`src/rtl/ws2811_rx_pkg.sv`:
```
`default_nettype none
// +--------------------------------------------------------------------------+
// | Module   : ws2811_rx_pkg                                                 |
// | Purpose  : Shared constants, state encoding and timing helper for the    |
// |            WS2811 stream receiver.                                       |
// | Contents : rx_state_t      frame FSM state encoding                      |
// |            c_bits_per_pix  bits in one GRB pixel word                    |
// |            c_first_bit     bit index of the first (MSB) bit of a pixel   |
// |            c_*_lsb         GRB field positions inside the 24-bit word    |
// |            ns_to_clk()     ceil(ns * f_clk / 1e9), elaboration only      |
// | Revision : 1.0 - initial release                                         |
// +--------------------------------------------------------------------------+
package ws2811_rx_pkg;

   typedef enum logic [1:0] {
      ST_SYNC = 2'd0,   // waiting for a reset gap to align to frame start
      ST_IDLE = 2'd1,   // aligned, waiting for the first bit of a frame
      ST_HIGH = 2'd2,   // line high, bit in progress
      ST_LOW  = 2'd3    // line low between bits or heading into a gap
   } rx_state_t;

   localparam int         c_bits_per_pix = 24;
   localparam logic [4:0] c_first_bit    = 5'd23;

   // GRB word layout, MSB first on the wire
   localparam int c_g_lsb = 16;
   localparam int c_r_lsb = 8;
   localparam int c_b_lsb = 0;

   localparam longint c_ns_per_s = 64'd1_000_000_000;

   // Round up so that a threshold is never shorter than the nominal time.
   function automatic int ns_to_clk(input longint ns, input longint clk_hz);
      return int'((ns * clk_hz + c_ns_per_s - 64'd1) / c_ns_per_s);
   endfunction

endpackage
`default_nettype wire

```
`src/rtl/ws2811_rx_pulse.sv`:
```
`default_nettype none
// +--------------------------------------------------------------------------+
// | Module   : ws2811_rx_pulse                                               |
// | Purpose  : Line front end: 2-FF synchronizer, edge detection, high-time  |
// |            and low-time counters, and bit/gap classification.            |
// | Ports    : sysclk    in  system clock                                    |
// |            reset_n   in  asynchronous active-low reset                   |
// |            din       in  raw line, asynchronous                          |
// |            rise      out rising edge seen (registered)                   |
// |            bit_valid out high pulse in [HI_MIN, HI_MAX] just ended       |
// |            bit_val   out decoded value accompanying bit_valid            |
// |            bit_err   out high pulse shorter than HI_MIN just ended       |
// |            hi_tmo    out high time just exceeded HI_MAX                  |
// |            gap       out low time just reached LO_RESET (one cycle)      |
// | Latency  : 3 clk from din to event outputs.                              |
// | Revision : 1.0 - initial release                                         |
// +--------------------------------------------------------------------------+
module ws2811_rx_pulse #(
   parameter int HI_MIN    = 8,
   parameter int HI_THRESH = 30,
   parameter int HI_MAX    = 50,
   parameter int LO_RESET  = 2458
) (
   input  logic sysclk,
   input  logic reset_n,
   input  logic din,
   output logic rise,
   output logic bit_valid,
   output logic bit_val,
   output logic bit_err,
   output logic hi_tmo,
   output logic gap
);
   import ws2811_rx_pkg::*;

   localparam int c_hw = $clog2(HI_MAX + 2);
   localparam int c_lw = $clog2(LO_RESET + 1);

   localparam logic [c_hw-1:0] c_hi_min = c_hw'(HI_MIN);
   localparam logic [c_hw-1:0] c_hi_thr = c_hw'(HI_THRESH);
   localparam logic [c_hw-1:0] c_hi_max = c_hw'(HI_MAX);
   localparam logic [c_hw-1:0] c_hi_sat = c_hw'(HI_MAX + 1);
   localparam logic [c_lw-1:0] c_lo_gap = c_lw'(LO_RESET - 1);
   localparam logic [c_lw-1:0] c_lo_sat = c_lw'(LO_RESET);

   logic            r_sync1;
   logic            r_sync2;
   logic            r_prev;
   logic [c_hw-1:0] r_hi_cnt;
   logic [c_lw-1:0] r_lo_cnt;

   logic w_rise;
   logic w_fall;
   logic w_tmo;
   logic w_ok;
   logic w_short;
   logic w_gap;

   // r_hi_cnt holds the number of cycles the synced line has been high,
   // counting the rise cycle as the first; on the fall cycle it is the
   // full pulse width. A width of HI_MAX+1 was already reported as a
   // timeout, so its falling edge is left silent.
   always_comb begin
      w_rise  = r_sync2 & ~r_prev;
      w_fall  = ~r_sync2 & r_prev;
      w_tmo   = r_sync2 & ~w_rise & (r_hi_cnt == c_hi_max);
      w_ok    = w_fall & (r_hi_cnt >= c_hi_min) & (r_hi_cnt <= c_hi_max);
      w_short = w_fall & (r_hi_cnt < c_hi_min);
      w_gap   = ~r_sync2 & ~w_fall & (r_lo_cnt == c_lo_gap);
   end

   always_ff @(posedge sysclk or negedge reset_n) begin
      if (!reset_n) begin
         r_sync1   <= 1'b0;
         r_sync2   <= 1'b0;
         r_prev    <= 1'b0;
         r_hi_cnt  <= '0;
         r_lo_cnt  <= '0;
         rise      <= 1'b0;
         bit_valid <= 1'b0;
         bit_val   <= 1'b0;
         bit_err   <= 1'b0;
         hi_tmo    <= 1'b0;
         gap       <= 1'b0;
      end else begin
         r_sync1 <= din;
         r_sync2 <= r_sync1;
         r_prev  <= r_sync2;

         if (w_rise)
            r_hi_cnt <= c_hw'(1);
         else if (r_sync2 && (r_hi_cnt != c_hi_sat))
            r_hi_cnt <= r_hi_cnt + c_hw'(1);

         // Low time counts from the fall; the line staying low out of
         // reset also counts, which lets a quiet line align the receiver.
         if (r_sync2)
            r_lo_cnt <= '0;
         else if (w_fall)
            r_lo_cnt <= c_lw'(1);
         else if (r_lo_cnt != c_lo_sat)
            r_lo_cnt <= r_lo_cnt + c_lw'(1);

         rise      <= w_rise;
         bit_valid <= w_ok;
         bit_val   <= (r_hi_cnt >= c_hi_thr);
         bit_err   <= w_short;
         hi_tmo    <= w_tmo;
         gap       <= w_gap;
      end
   end

endmodule
`default_nettype wire

```
`src/rtl/ws2811_rx.sv`:
```
`default_nettype none
// +--------------------------------------------------------------------------+
// | Module   : ws2811_rx                                                     |
// | Purpose  : Decodes a WS2811 NRZ LED stream (GRB, MSB first) into 24-bit  |
// |            pixel words, tracks frames and flags timing/length errors.    |
// | Ports    : sysclk      in   system clock                                 |
// |            reset_n     in   asynchronous active-low reset                |
// |            din         in   raw WS2811 line (asynchronous)               |
// |            pix_valid   out  one-cycle strobe, new pixel on addr/grb      |
// |            pix_addr    out  [3:0]  pixel index in frame                  |
// |            pix_grb     out  [23:0] decoded {G,R,B}                       |
// |            frame_done  out  one-cycle strobe at end of a non-empty frame |
// |            frame_count out  [15:0] completed frames, wrapping            |
// |            pix_count   out  [3:0]  pixels in last frame, saturating      |
// |            err_bit     out  sticky bit timing / partial pixel error      |
// |            err_ovf     out  sticky pixel overflow error                  |
// |            err_clr     in   clears sticky errors; a new error wins       |
// |            reg_raddr   in   [15:0] shadow read address (option only)     |
// |            reg_rdata   out  [31:0] shadow read data    (option only)     |
// | Options  : WS2811_RX_SHADOW_EN adds a NUM_LEDS x 24-bit shadow of the    |
// |            last pixels received, readable combinationally.               |
// | Revision : 1.0 - initial release                                         |
// +--------------------------------------------------------------------------+
module ws2811_rx #(
   parameter int SYSTEM_CLOCK  = 49_152_000,
   parameter int NUM_LEDS      = 7,
   parameter int T_HIGH_MIN_NS = 150,
   parameter int T_THRESH_NS   = 600,
   parameter int T_HIGH_MAX_NS = 1000,
   parameter int T_RESET_US    = 50
) (
   input  logic        sysclk,
   input  logic        reset_n,
   input  logic        din,
   output logic        pix_valid,
   output logic [3:0]  pix_addr,
   output logic [23:0] pix_grb,
   output logic        frame_done,
   output logic [15:0] frame_count,
   output logic [3:0]  pix_count,
   output logic        err_bit,
   output logic        err_ovf,
   input  logic        err_clr
`ifdef WS2811_RX_SHADOW_EN
   ,
   input  logic [15:0] reg_raddr,
   output logic [31:0] reg_rdata
`endif
);
   import ws2811_rx_pkg::*;

   localparam int c_hi_min_clk = ns_to_clk(longint'(T_HIGH_MIN_NS), longint'(SYSTEM_CLOCK));
   localparam int c_thresh_clk = ns_to_clk(longint'(T_THRESH_NS), longint'(SYSTEM_CLOCK));
   localparam int c_hi_max_clk = ns_to_clk(longint'(T_HIGH_MAX_NS), longint'(SYSTEM_CLOCK));
   localparam int c_reset_clk  = ns_to_clk(longint'(T_RESET_US) * 64'd1000, longint'(SYSTEM_CLOCK));

   localparam logic [3:0] c_num_leds  = 4'(NUM_LEDS);
   localparam logic [3:0] c_last_addr = 4'(NUM_LEDS - 1);

   logic w_rise;
   logic w_bit_valid;
   logic w_bit_val;
   logic w_bit_err;
   logic w_hi_tmo;
   logic w_gap;

   ws2811_rx_pulse #(
      .HI_MIN    (c_hi_min_clk),
      .HI_THRESH (c_thresh_clk),
      .HI_MAX    (c_hi_max_clk),
      .LO_RESET  (c_reset_clk)
   ) u_pulse (
      .sysclk    (sysclk),
      .reset_n   (reset_n),
      .din       (din),
      .rise      (w_rise),
      .bit_valid (w_bit_valid),
      .bit_val   (w_bit_val),
      .bit_err   (w_bit_err),
      .hi_tmo    (w_hi_tmo),
      .gap       (w_gap)
   );

   rx_state_t   r_state;
   logic [23:0] r_shift;
   logic [4:0]  r_bit_idx;
   logic [3:0]  r_pix_idx;   // next pixel index, saturates at NUM_LEDS
   logic [3:0]  r_pix_cnt;   // pixels this frame, saturates at 15
   logic        r_bits_seen;

   logic w_accept;
   logic w_pix_done;
   logic w_frame_end;
   logic w_set_bit;
   logic w_set_ovf;

   always_comb begin
      w_accept    = (r_state == ST_HIGH) & w_bit_valid;
      w_pix_done  = w_accept & (r_bit_idx == 5'd0);
      w_frame_end = (r_state == ST_LOW) & w_gap;
      // A bad pulse or timeout while a bit is in progress, or a frame that
      // closes in the middle of a pixel.
      w_set_bit   = ((r_state == ST_HIGH) & (w_bit_err | w_hi_tmo))
                  | (w_frame_end & (r_bit_idx != c_first_bit));
      w_set_ovf   = w_pix_done & (r_pix_idx >= c_num_leds);
   end

   always_ff @(posedge sysclk or negedge reset_n) begin
      if (!reset_n) begin
         r_state     <= ST_SYNC;
         r_shift     <= '0;
         r_bit_idx   <= c_first_bit;
         r_pix_idx   <= '0;
         r_pix_cnt   <= '0;
         r_bits_seen <= 1'b0;
         pix_valid   <= 1'b0;
         pix_addr    <= '0;
         pix_grb     <= '0;
         frame_done  <= 1'b0;
         frame_count <= '0;
         pix_count   <= '0;
         err_bit     <= 1'b0;
         err_ovf     <= 1'b0;
      end else begin
         pix_valid  <= 1'b0;
         frame_done <= 1'b0;

         if (w_set_bit)
            err_bit <= 1'b1;
         else if (err_clr)
            err_bit <= 1'b0;

         if (w_set_ovf)
            err_ovf <= 1'b1;
         else if (err_clr)
            err_ovf <= 1'b0;

         case (r_state)
            ST_SYNC: begin
               if (w_gap)
                  r_state <= ST_IDLE;
            end

            ST_IDLE: begin
               if (w_rise) begin
                  r_state     <= ST_HIGH;
                  r_bit_idx   <= c_first_bit;
                  r_pix_idx   <= '0;
                  r_pix_cnt   <= '0;
                  r_bits_seen <= 1'b0;
               end
            end

            ST_HIGH: begin
               if (w_hi_tmo) begin
                  // Line stuck high: the frame is unusable, realign.
                  r_state <= ST_SYNC;
               end else if (w_bit_err) begin
                  // Glitch: drop it and keep the pixel position.
                  r_state <= ST_LOW;
               end else if (w_bit_valid) begin
                  r_state     <= ST_LOW;
                  r_shift     <= {r_shift[22:0], w_bit_val};
                  r_bits_seen <= 1'b1;
                  if (r_bit_idx == 5'd0) begin
                     pix_valid <= 1'b1;
                     pix_grb   <= {r_shift[22:0], w_bit_val};
                     pix_addr  <= (r_pix_idx >= c_num_leds) ? c_last_addr : r_pix_idx;
                     r_bit_idx <= c_first_bit;
                     if (r_pix_idx != c_num_leds)
                        r_pix_idx <= r_pix_idx + 4'd1;
                     if (r_pix_cnt != 4'hF)
                        r_pix_cnt <= r_pix_cnt + 4'd1;
                  end else begin
                     r_bit_idx <= r_bit_idx - 5'd1;
                  end
               end
            end

            ST_LOW: begin
               if (w_rise) begin
                  r_state <= ST_HIGH;
               end else if (w_gap) begin
                  r_state <= ST_IDLE;
                  if (r_bits_seen) begin
                     frame_done  <= 1'b1;
                     frame_count <= frame_count + 16'd1;
                     pix_count   <= r_pix_cnt;
                  end
               end
            end

            default: r_state <= ST_SYNC;
         endcase
      end
   end

`ifdef WS2811_RX_SHADOW_EN
   // One register per real pixel; the table is padded to the full 4-bit
   // address range with constant zeros so the read needs no range logic
   // beyond the NUM_LEDS compare.
   logic [23:0] w_shadow [16];

   for (genvar gi = 0; gi < 16; gi++) begin : g_shadow
      if (gi < NUM_LEDS) begin : g_entry
         logic [23:0] r_word;
         always_ff @(posedge sysclk or negedge reset_n) begin
            if (!reset_n)
               r_word <= '0;
            else if (pix_valid && (pix_addr == 4'(gi)))
               r_word <= pix_grb;
         end
         assign w_shadow[gi] = r_word;
      end else begin : g_pad
         assign w_shadow[gi] = '0;
      end
   end

   assign reg_rdata = (reg_raddr[3:0] < c_num_leds) ? {8'd0, w_shadow[reg_raddr[3:0]]} : 32'd0;
`endif

endmodule
`default_nettype wire
```
`config.mk`:
```
export PLATFORM = asap7
export DESIGN_NAME = ws2811_rx
export DESIGN_NICKNAME = d
export VERILOG_FILES = /design/src/rtl/ws2811_rx_pkg.sv /design/src/rtl/ws2811_rx_pulse.sv /design/src/rtl/ws2811_rx.sv
export SDC_FILE = /design/constraint.sdc
export NUM_CORES = 1
export LEC_CHECK = 0
export BUFFER_PORTS_ARGS = -buffer_cell BUFx2_ASAP7_75t_R
export CAP_MARGIN = 5
export CORE_MARGIN = 1
export CORE_UTILIZATION = 30
export CORNER = WC
export CTS_CLUSTER_SIZE = 12
export DETAILED_ROUTE_END_ITERATION = 8
export SKIP_CTS_REPAIR_TIMING = 1
export SYNTH_ARGS = -nofsm -noshare
export SYNTH_HDL_FRONTEND = slang
export SYNTH_SLANG_ARGS = --single-unit
```
`constraint.sdc`:
```
# times in ps, capacitances in fF
create_clock -name sysclk -period 540 [get_ports sysclk]
set_clock_uncertainty 5 [all_clocks]
set_input_delay 108 -clock sysclk [delete_from_list [all_inputs] [get_ports sysclk]]
set_output_delay 108 -clock sysclk [all_outputs]
set_load 1 [all_outputs]
```
* Yosys cells after proc, flatten, opt, wreduce, memory -nomap -nowiden
Cells that the tools add are included.
** Cells by class
- $add $sub $neg :: 6
- Magnitude comparators :: 5
- Equal/unequal tests :: 18
- Multiplexer cells :: 49
- Bitwise gates (word level) :: 24
- Reduce and logical (&&, ||, !) cells :: 15
** Operator list (number)
- $mux 4 :: 12
- $mux 12 :: 3
- $mux 5 :: 5
- $add 16x1->16 const B :: 1
- $mux 1 :: 16
- $pmux 4 s2 :: 2
- $and 1x1->1 :: 15
- $reduce_and 7->1 :: 2
- $add 12x1->12 const B :: 1
- $eq 12x12->1 const B :: 1
- $mux 2 :: 6
- $mux 6 :: 2
- $ne 12x12->1 const B :: 1
- $ne 2x1->1 const B :: 5
- $pmux 5 s2 :: 1
- $reduce_and 5->1 :: 2
- $add 4x1->4 const B :: 2
- $pmux 2 s4 :: 1
- $reduce_and 4->1 :: 2
- $reduce_bool 2->1 :: 4
- $not 1->1 :: 7
- $add 6x1->6 const B :: 1
- $eq 6x6->1 const B :: 1
- $ge 6x4->1 const B :: 1
- other kinds (20) :: 23
** Storage, ports and cells
- Register bits after elaboration :: 118
- Input bits :: 4
- Output and inout bits :: 52
- Logic and storage cells :: 142

* Longest topological paths before layout
Gate-level depths: netlist of run 1.
- Word-level depth :: 7
- Gate-level depth with buffers :: 9
- Gate-level depth less buffers :: 6

* Cells and area by module
A second synthesis of run 1 with hierarchy kept.
** Unflattened totals
- Cells, all modules :: 523
- Area total of the unflattened synthesis :: 80.380 um^2
** By module, submodules not included
- ws2811_rx :: instances 1, cells each 405, area an instance 62.286 um^2
- ws2811_rx_pulse :: instances 1, cells each 118, area an instance 18.094 um^2

* Worst setup path before layout of run 1
No wires, ideal clock.
- Kind :: reg2reg
- From :: reg u_pulse.hi_tmo
- To :: reg pix_grb[10]
- Setup time :: 34.1 ps
- Arrival time :: 394.7 ps
- Required time :: 500.9 ps
- Path slack :: 106.2 ps
- Stages on the path, launching flop included :: 9
- Path buffers :: 2
- Period minus slack after synthesis :: 433.8 ps
- Cell sequence :: DFFASRHQNx1 -> AND2x2 -> AND4x1 -> BUFx3 -> NAND2x1 -> INVx2 -> BUFx2 -> NAND2x1 -> OA21x2
** Between the ends
- Word-level cells in the longest chain between the ends :: 2
** Ends and longest elaborated chain
- start: declaration :: RTL line ws2811_rx_pulse.sv:31 : output logic hi_tmo,
- start signal: assignment :: RTL line ws2811_rx_pulse.sv:108 : hi_tmo <= w_tmo;
- $not 1->1 (no line)
- $reduce_and 5->1 (no line)
- end signal: assignment :: RTL line ws2811_rx.sv:167 : pix_grb <= {r_shift[22:0], w_bit_val};
- end: declaration :: RTL line ws2811_rx.sv:37 : output logic [23:0] pix_grb,
Every way passes these cells.
A chain may end at the register's enable or synchronous reset.

* Final worst setup path of run 1
- From :: reg r_state[1]
- To :: reg r_pix_idx[0]
** Between the ends
- Word-level cells in the longest chain between the ends :: 3
- Elaborated cells on any way between the ends :: 11
- Those cells by class :: eq/ne (8); mux (1); reduce/logical (2)
** Ends and longest elaborated chain
- start: declaration :: RTL line ws2811_rx.sv:84 : rx_state_t r_state;
- start signal: assignment :: RTL line ws2811_rx.sv:110 : r_state <= ST_SYNC;
- start signal: assignment :: RTL line ws2811_rx.sv:141 : r_state <= ST_IDLE;
- start signal: assignment :: RTL line ws2811_rx.sv:146 : r_state <= ST_HIGH;
- $eq 2x2->1 / $eq 2x1->1 (equally long branches) :: RTL line ws2811_rx.sv:138 : case (r_state)
- $ne 2x1->1 (no line) (tied with other cells)
- $reduce_and 7->1 (no line)
- end signal: assignment :: RTL line ws2811_rx.sv:171 : r_pix_idx <= r_pix_idx + 4'd1;
- end: declaration :: RTL line ws2811_rx.sv:87 : logic [3:0] r_pix_idx;
Parallel ways exist; a longest one is shown, timed or not.

==> results of run 1 <==
[worst max-delay path, stage by stage, from the launching register on]
cell         delay (ps)
DFFASRHQNx1         119
INVx2                49
AND4x1               61
BUFx2               105
AND5x1               79
AO221x1              32
[cell usage after synthesis]
master         n  area share [%]
AND2x2        39             4.3
AND3x1        23             2.5
AND4x1         7            0.90
AND5x1         4            0.59
AO21x1         6            0.66
AO221x1        1            0.18
AO222x2        1            0.22
AO32x1         3            0.44
AOI21x1       28             4.1
AOI221x1       1            0.26
BUFx2         20             1.8
BUFx3          2            0.22
BUFx6f         2            0.37
DFFASRHQNx1  117              56
INVx1         78             4.3
INVx2          2            0.15
NAND2x1       44             4.8
NOR2x1        12             1.3
NOR3x1         1            0.20
OA211x2        5            0.73
OA21x2        41             5.3
OA22x2         4            0.73
OAI21x1        8             1.2
OAI22x1        3            0.55
OR2x2          2            0.22
OR3x1         18             2.0
OR4x1         14             1.8
OR5x1          6            0.88
TIEHIx1        1           0.055
TIELOx1        1           0.055
XNOR2x1        5             1.1
XNOR2x2       10             2.0
XOR2x2         1            0.20
[stage by stage]
step	worst slack, ps	power [mW]
floorplan	106	0.132
global placement	62.3	0.138
detailed placement	55.7	0.138
CTS	50.5	0.349
global route	36.4	0.358
finish	56.1	0.346
[routing by layer]
metal / GRT usage, % / vias to the layer above
M7: 0 / -
M6: 0 / 0
M5: 2.00 / 0
M4: 1.61 / 52
M3: 10.1 / 181
M2: 10.8 / 2839
M1: - / 1899
[path summary, 6_finish.rpt]
check                                start               to  slack [ps]
max reg2reg                     r_state[1]     r_pix_idx[0]          56
max in group asynchronous          reset_n   u_pulse.r_prev         354
min in group asynchronous          reset_n      pix_grb[18]          17
min                                    din  u_pulse.r_sync1           9
min reg2reg                u_pulse.r_sync1  u_pulse.r_sync2          62
max                             r_state[1]     r_pix_idx[0]          56
[layout make-up]
| cell class | instances | share of cell area [%] |
|---|---|---|
| Multi-Input combinational cell | 287 | 30.8 |
| Tap cell | 118 | 3.59 |
| Tie cell | 118 | 5.38 |
| Sequential cell | 117 | 46.2 |
| Inverter | 80 | 3.68 |
| Clock buffer | 25 | 4.71 |
| Timing Repair Buffer | 66 | 5.35 |
| Clock inverter | 3 | 0.228 |
[cell families (layout without fill, tap and decap cells)]
group	count (synthesis)	in the layout	synth area share, %
flops	117	117	55.8
xor+xnor	16	16	3.32
compound gates	101	101	14.3
other cells	2	118	0.110
simple gates	170	170	19.6
buf+inv	104	174	6.86
[power breakdown]
part | total (mW) | switching [mW] | internal, mW
registers | 0.118 | 0.00317 | 0.115
clock network | 0.210 | 0.0755 | 0.134
logic | 0.0174 | 0.0118 | 0.00484
total | 0.346 | 0.0904 | 0.254
[flip-flops by register name, indices dropped and copies added (netlist names), 2 cells and up]
signal / count
frame_count: 16
pix_addr: 3
pix_count: 4
pix_grb: 24
r_bit_idx: 5
r_pix_cnt: 4
r_pix_idx: 4
r_shift: 23
r_state: 2
u_pulse.r_hi_cnt: 6
u_pulse.r_lo_cnt: 12
==> results.py, run 1 <==
metrics = {
    "routing": {
        "top_layer": "M5",
        "wire_per_inst_um": 1.63,
        "first_pass_iters": 3,
        "wl_m4_um": 63,
        "m3_length_um": 675,
        "drt_iter0_drc": 140,
        "ant_nets": 0,
        "avgViaCountPerCell": 6.11,
        "drc": 0,
        "drt-total-wl_mm": 1.32,
        "m2Wirelength_um": 532,
        "via_count": 4971,
    },
    "placement": {
        "placed_area_um2": 91.0,
        "dp.cells": 784,
        "hpwl_um": 913,
        "port_buffers": 54,
        "routabilityCongestion": 0.530,
    },
    "finish": {
        "post-route-util_pct": 37.2,
        "fillers": 1276,
        "layout.nets": 691,
        "design_area_um2": 95.9,
        "layout_common_cells": "DFFASRHQNx1, TIEHIx1, INVx1, BUFx2, NAND2x1",
        "register_area_um2": 44.4,
        "fin_cells": 814,
        "syn_to_final_growth_pct": 20.7,
        "drive_gt1_share_pct": 28.6,
        "antenna_cells": 0,
        "multi_input_area_um2": 29.6,
    },
    "clock_network": {
        "worstSkewPairLatency_ps": 121,
        "root_buffer": "BUFx4",
        "cts.sinks": 117,
        "cts_tree": "built",
        "clockBufferDepth": 2,
        "cts_inserted_buffers": 17,
        "cts_max_level": 4,
        "clkTransAtPathRegs_ps": 21,
    },
    "die": {
        "ios": 56,
        "die_x_um": 18.3,
        "core_region_area_um2": 258,
        "fp.dieH_um": 18.3,
        "dieArea_um2": 334,
        "initial_core_util_pct": 30.8,
        "rows": 59,
    },
    "sta": {
        "grt_setup_unrepaired": "no",
        "fmax_mhz": 2070,
        "setup_violations": 0,
        "maxSlewHeadroom_pct": 36.4,
        "tightestPinTransition_ps": 204,
        "slew_violations": 0,
        "hold_viol_final": 0,
        "period_needed_ps": 484,
        "hold-worst-slack_ps": 8.91,
        "fin_setup_tns_ps": 0,
        "fin_crit_sh_pct": 89.6,
    },
    "outcome": {
        "status": "complete, no violations",
    },
    "global_route": {
        "grt_overflow": 0,
        "grt_pass1_vias": 4729,
        "grt_max_degree": 67,
        "grt_pass1_wl_mm": 2.22,
        "track_usage_pct": 4.99,
    },
    "power": {
        "pwr_density_cell_nw_per_um2": 3600,
        "ir_drop_mv": 1.85,
        "power_leakage_nw": 1100,
    },
    "critical_path": {
        "start_kind": "flop",
        "cp.required_ps": 622,
        "reg2reg_depth": 5,
        "critPathArrivalTime_ps": 566,
        "crit_type": "flop to flop",
        "endpoint_kind": "flop",
        "crit_fanout": 35,
    },
    "synth": {
        "synth-seq-area-share_pct": 55.8,
        "yosysWarningCount": 1,
        "ys_ff_latch": 117,
        "synth_area_um2": 79.5,
        "postSynthCellCount": 510,
        "ys_types": 33,
        "synth_area_per_cell_um2": 0.156,
    },
    "hold_path": {
        "hp-class": "input pin to flop",
        "min_path_cells": 2,
    },
    "flow_run": {
        "cap_violations": 0,
    },
}
Note: power is estimated with default switching activity, not from simulation.
==> run 2: changes to the inputs <==
--- a/config.mk
+++ b/config.mk
@@ -15,4 +15,6 @@
 export SKIP_CTS_REPAIR_TIMING = 1
 export SYNTH_ARGS = -nofsm -noshare
 export SYNTH_HDL_FRONTEND = slang
+export SYNTH_HIERARCHICAL = 1
+export SYNTH_MINIMUM_KEEP_SIZE = 0
 export SYNTH_SLANG_ARGS = --single-unit
==> results.py, run 2 <==
metrics = {
    "synth": {
        "synth_most_common_cell": "DFFASRHQNx1",
        "yosysWarningCount": 33,
        "synth_top_area_share_pct": 55.2,
        "async_flop_share_pct": 100,
        "synth_area_um2": 80.4,
        "postSynthCellCount": 523,
        "ys_types": 36,
        "synth-seq-area-share_pct": 55.2,
        "synth_area_per_cell_um2": 0.154,
        "synthTopCellsByCount": "DFFASRHQNx1, INVx1, NAND2x1",
        "ys_ff_latch": 117,
        "synthFlopType": "DFFASRHQNx1",
        "yosysTopAreaCell": "DFFASRHQNx1",
        "synthTopCellsByArea": "DFFASRHQNx1, NAND2x1, OA21x2",
    },
    "sta": {
        "period_needed_ps": 490,
        "hold_viol_final": 0,
        "grt_setup_unrepaired": "no",
        "fin_crit_sh_pct": 90.8,
        "fin_setup_tns_ps": 0,
        "fmax_mhz": 2040,
        "tightestPinTransition_ps": 197,
        "maxSlewHeadroom_pct": 38.5,
        "fin_ws_ps": 49.6,
        "setup_violations": 0,
        "slew_violations": 0,
    },
    "clock_network": {
        "clockBufferDepth": 2,
        "clkTransAtPathRegs_ps": 23,
        "cts.sinks": 117,
        "cts_inserted_buffers": 17,
        "cts_tree": "built",
        "root_buffer": "BUFx4",
        "worstSkewPairLatency_ps": 122,
        "cts_max_level": 4,
    },
    "critical_path": {
        "crit_type": "flop to flop",
        "crit_start": "r_state[1]",
        "critPathArrivalTime_ps": 575,
        "endpoint_kind": "flop",
        "r2r_start": "r_state[1]",
        "crit_fanout": 38,
        "start_kind": "flop",
        "cp.required_ps": 624,
    },
    "global_route": {
        "track_usage_pct": 4.93,
        "grt_max_degree": 61,
        "grt_overflow": 0,
        "grt_pass1_vias": 4630,
        "grt_pass1_wl_mm": 2.20,
    },
    "routing": {
        "wire_per_inst_um": 1.60,
        "drc": 0,
        "drt_iter0_drc": 115,
        "first_pass_iters": 3,
        "ant_nets": 0,
        "avgViaCountPerCell": 6.06,
        "via_count": 5018,
        "drt-total-wl_mm": 1.32,
    },
    "die": {
        "fp.dieH_um": 18.4,
        "die_x_um": 18.4,
        "dieArea_um2": 337,
        "core_region_area_um2": 264,
        "rows": 60,
        "ios": 56,
        "initial_core_util_pct": 30.4,
    },
    "finish": {
        "post-route-util_pct": 36.8,
        "syn_to_final_growth_pct": 21.0,
        "layout.nets": 699,
        "top_regs": "pix_grb (24), r_shift (23), frame_count (16)",
        "antenna_cells": 0,
        "layout_common_cells": "DFFASRHQNx1, TIEHIx1, INVx1, BUFx2, NAND2x1",
        "regMostFlops": "pix_grb",
        "largest_reg_flops": 24,
        "drive_gt1_share_pct": 28.1,
        "fin_cells": 828,
    },
    "placement": {
        "routabilityCongestion": 0.521,
        "hpwl_um": 932,
        "port_buffers": 54,
        "place_ws_ps": 57.0,
        "dp.cells": 794,
    },
    "power": {
        "pwr_density_cell_nw_per_um2": 3660,
        "ir_drop_mv": 2.24,
        "power_leakage_nw": 1110,
    },
    "flow_run": {
        "cap_violations": 0,
    },
    "outcome": {
        "status": "complete, no violations",
    },
    "hold_path": {
        "hp-class": "input pin to asynchronous set/reset pin",
    },
}
==> run 2: changes by cell type after synthesis, sizes merged, moves of 4 or more <==
cell | previous run | this run
INV | 80 | 89
AND2 | 39 | 32
AO21 | 6 | 12
OA22 | 4 | 0
OR5 | 6 | 10
==> run 2: final cells by class <==
| type | instances | area (µm²) |
|---|---|---|
| Fill cell | 1323 | 167 |
| Multi-Input combinational cell | 288 | 30.0 |
| Timing Repair Buffer | 64 | 4.94 |
| Sequential cell | 117 | 44.4 |
| Tie cell | 118 | 5.16 |
| Clock inverter | 14 | 1.87 |
| Tap cell | 120 | 3.50 |
| Inverter | 89 | 3.92 |
| Clock buffer | 18 | 3.57 |
==> run 2: path summary, 6_finish.rpt <==
check	endpoint	slack, ps	cells past startpoint
max	r_pix_cnt[2]	50	5
min	pix_valid	5	1
max reg2reg	r_pix_cnt[2]	50	5
min reg2reg	u_pulse/r_sync2	63	1
max in group asynchronous	u_pulse/r_lo_cnt[9]	358	2
min in group sysclk	err_ovf	24	3
==> run 2: kinds of logic after synthesis <==
kind of cell	count (synthesis)	share of synthesized area (%)
simple gates	166	19.3
flops	117	55.2
buf+inv	115	7.38
compound gates	105	14.5
xor+xnor	17	3.48
other cells	3	0.163
==> run 2: critical path, stage by stage (launching register included) <==
cell and delay (ps):
DFFASRHQNx1 118, INVx1 62, AND4x2 77, BUFx3 82
OA211x2 68, OA21x2 32
==> run 2: through the flow <==
step	area (µm²)	hold slack (ps)	total power [mW]
6_report	97.3	5.34	0.356
4_1_cts	97.1	-23.4	0.360
3_3_place_gp	91.7	63.5	0.139
5_1_grt	97.3	5.04	0.369
3_5_place_dp	91.7	63.5	0.139
2_1_floorplan	85.4	60.2	0.134
==> run 2: layer usage <==
| layer | up-vias | wire length [µm] | GRT usage, % |
|---|---|---|---|
| M1 | 1931 | - | - |
| M2 | 2870 | 538 | 11.4 |
| M3 | 172 | 669 | 9.68 |
| M4 | 45 | 83 | 1.77 |
| M5 | 0 | 31 | 1.43 |
| M6 | 0 | 0 | 0 |
| M7 | - | 0 | 0 |
==> run 2: power breakdown <==
group | internal, mW | total [mW] | switching [mW]
clock | 0.121 | 0.219 | 0.0981
combinational | 0.00526 | 0.0182 | 0.0121
sequential | 0.115 | 0.118 | 0.00313
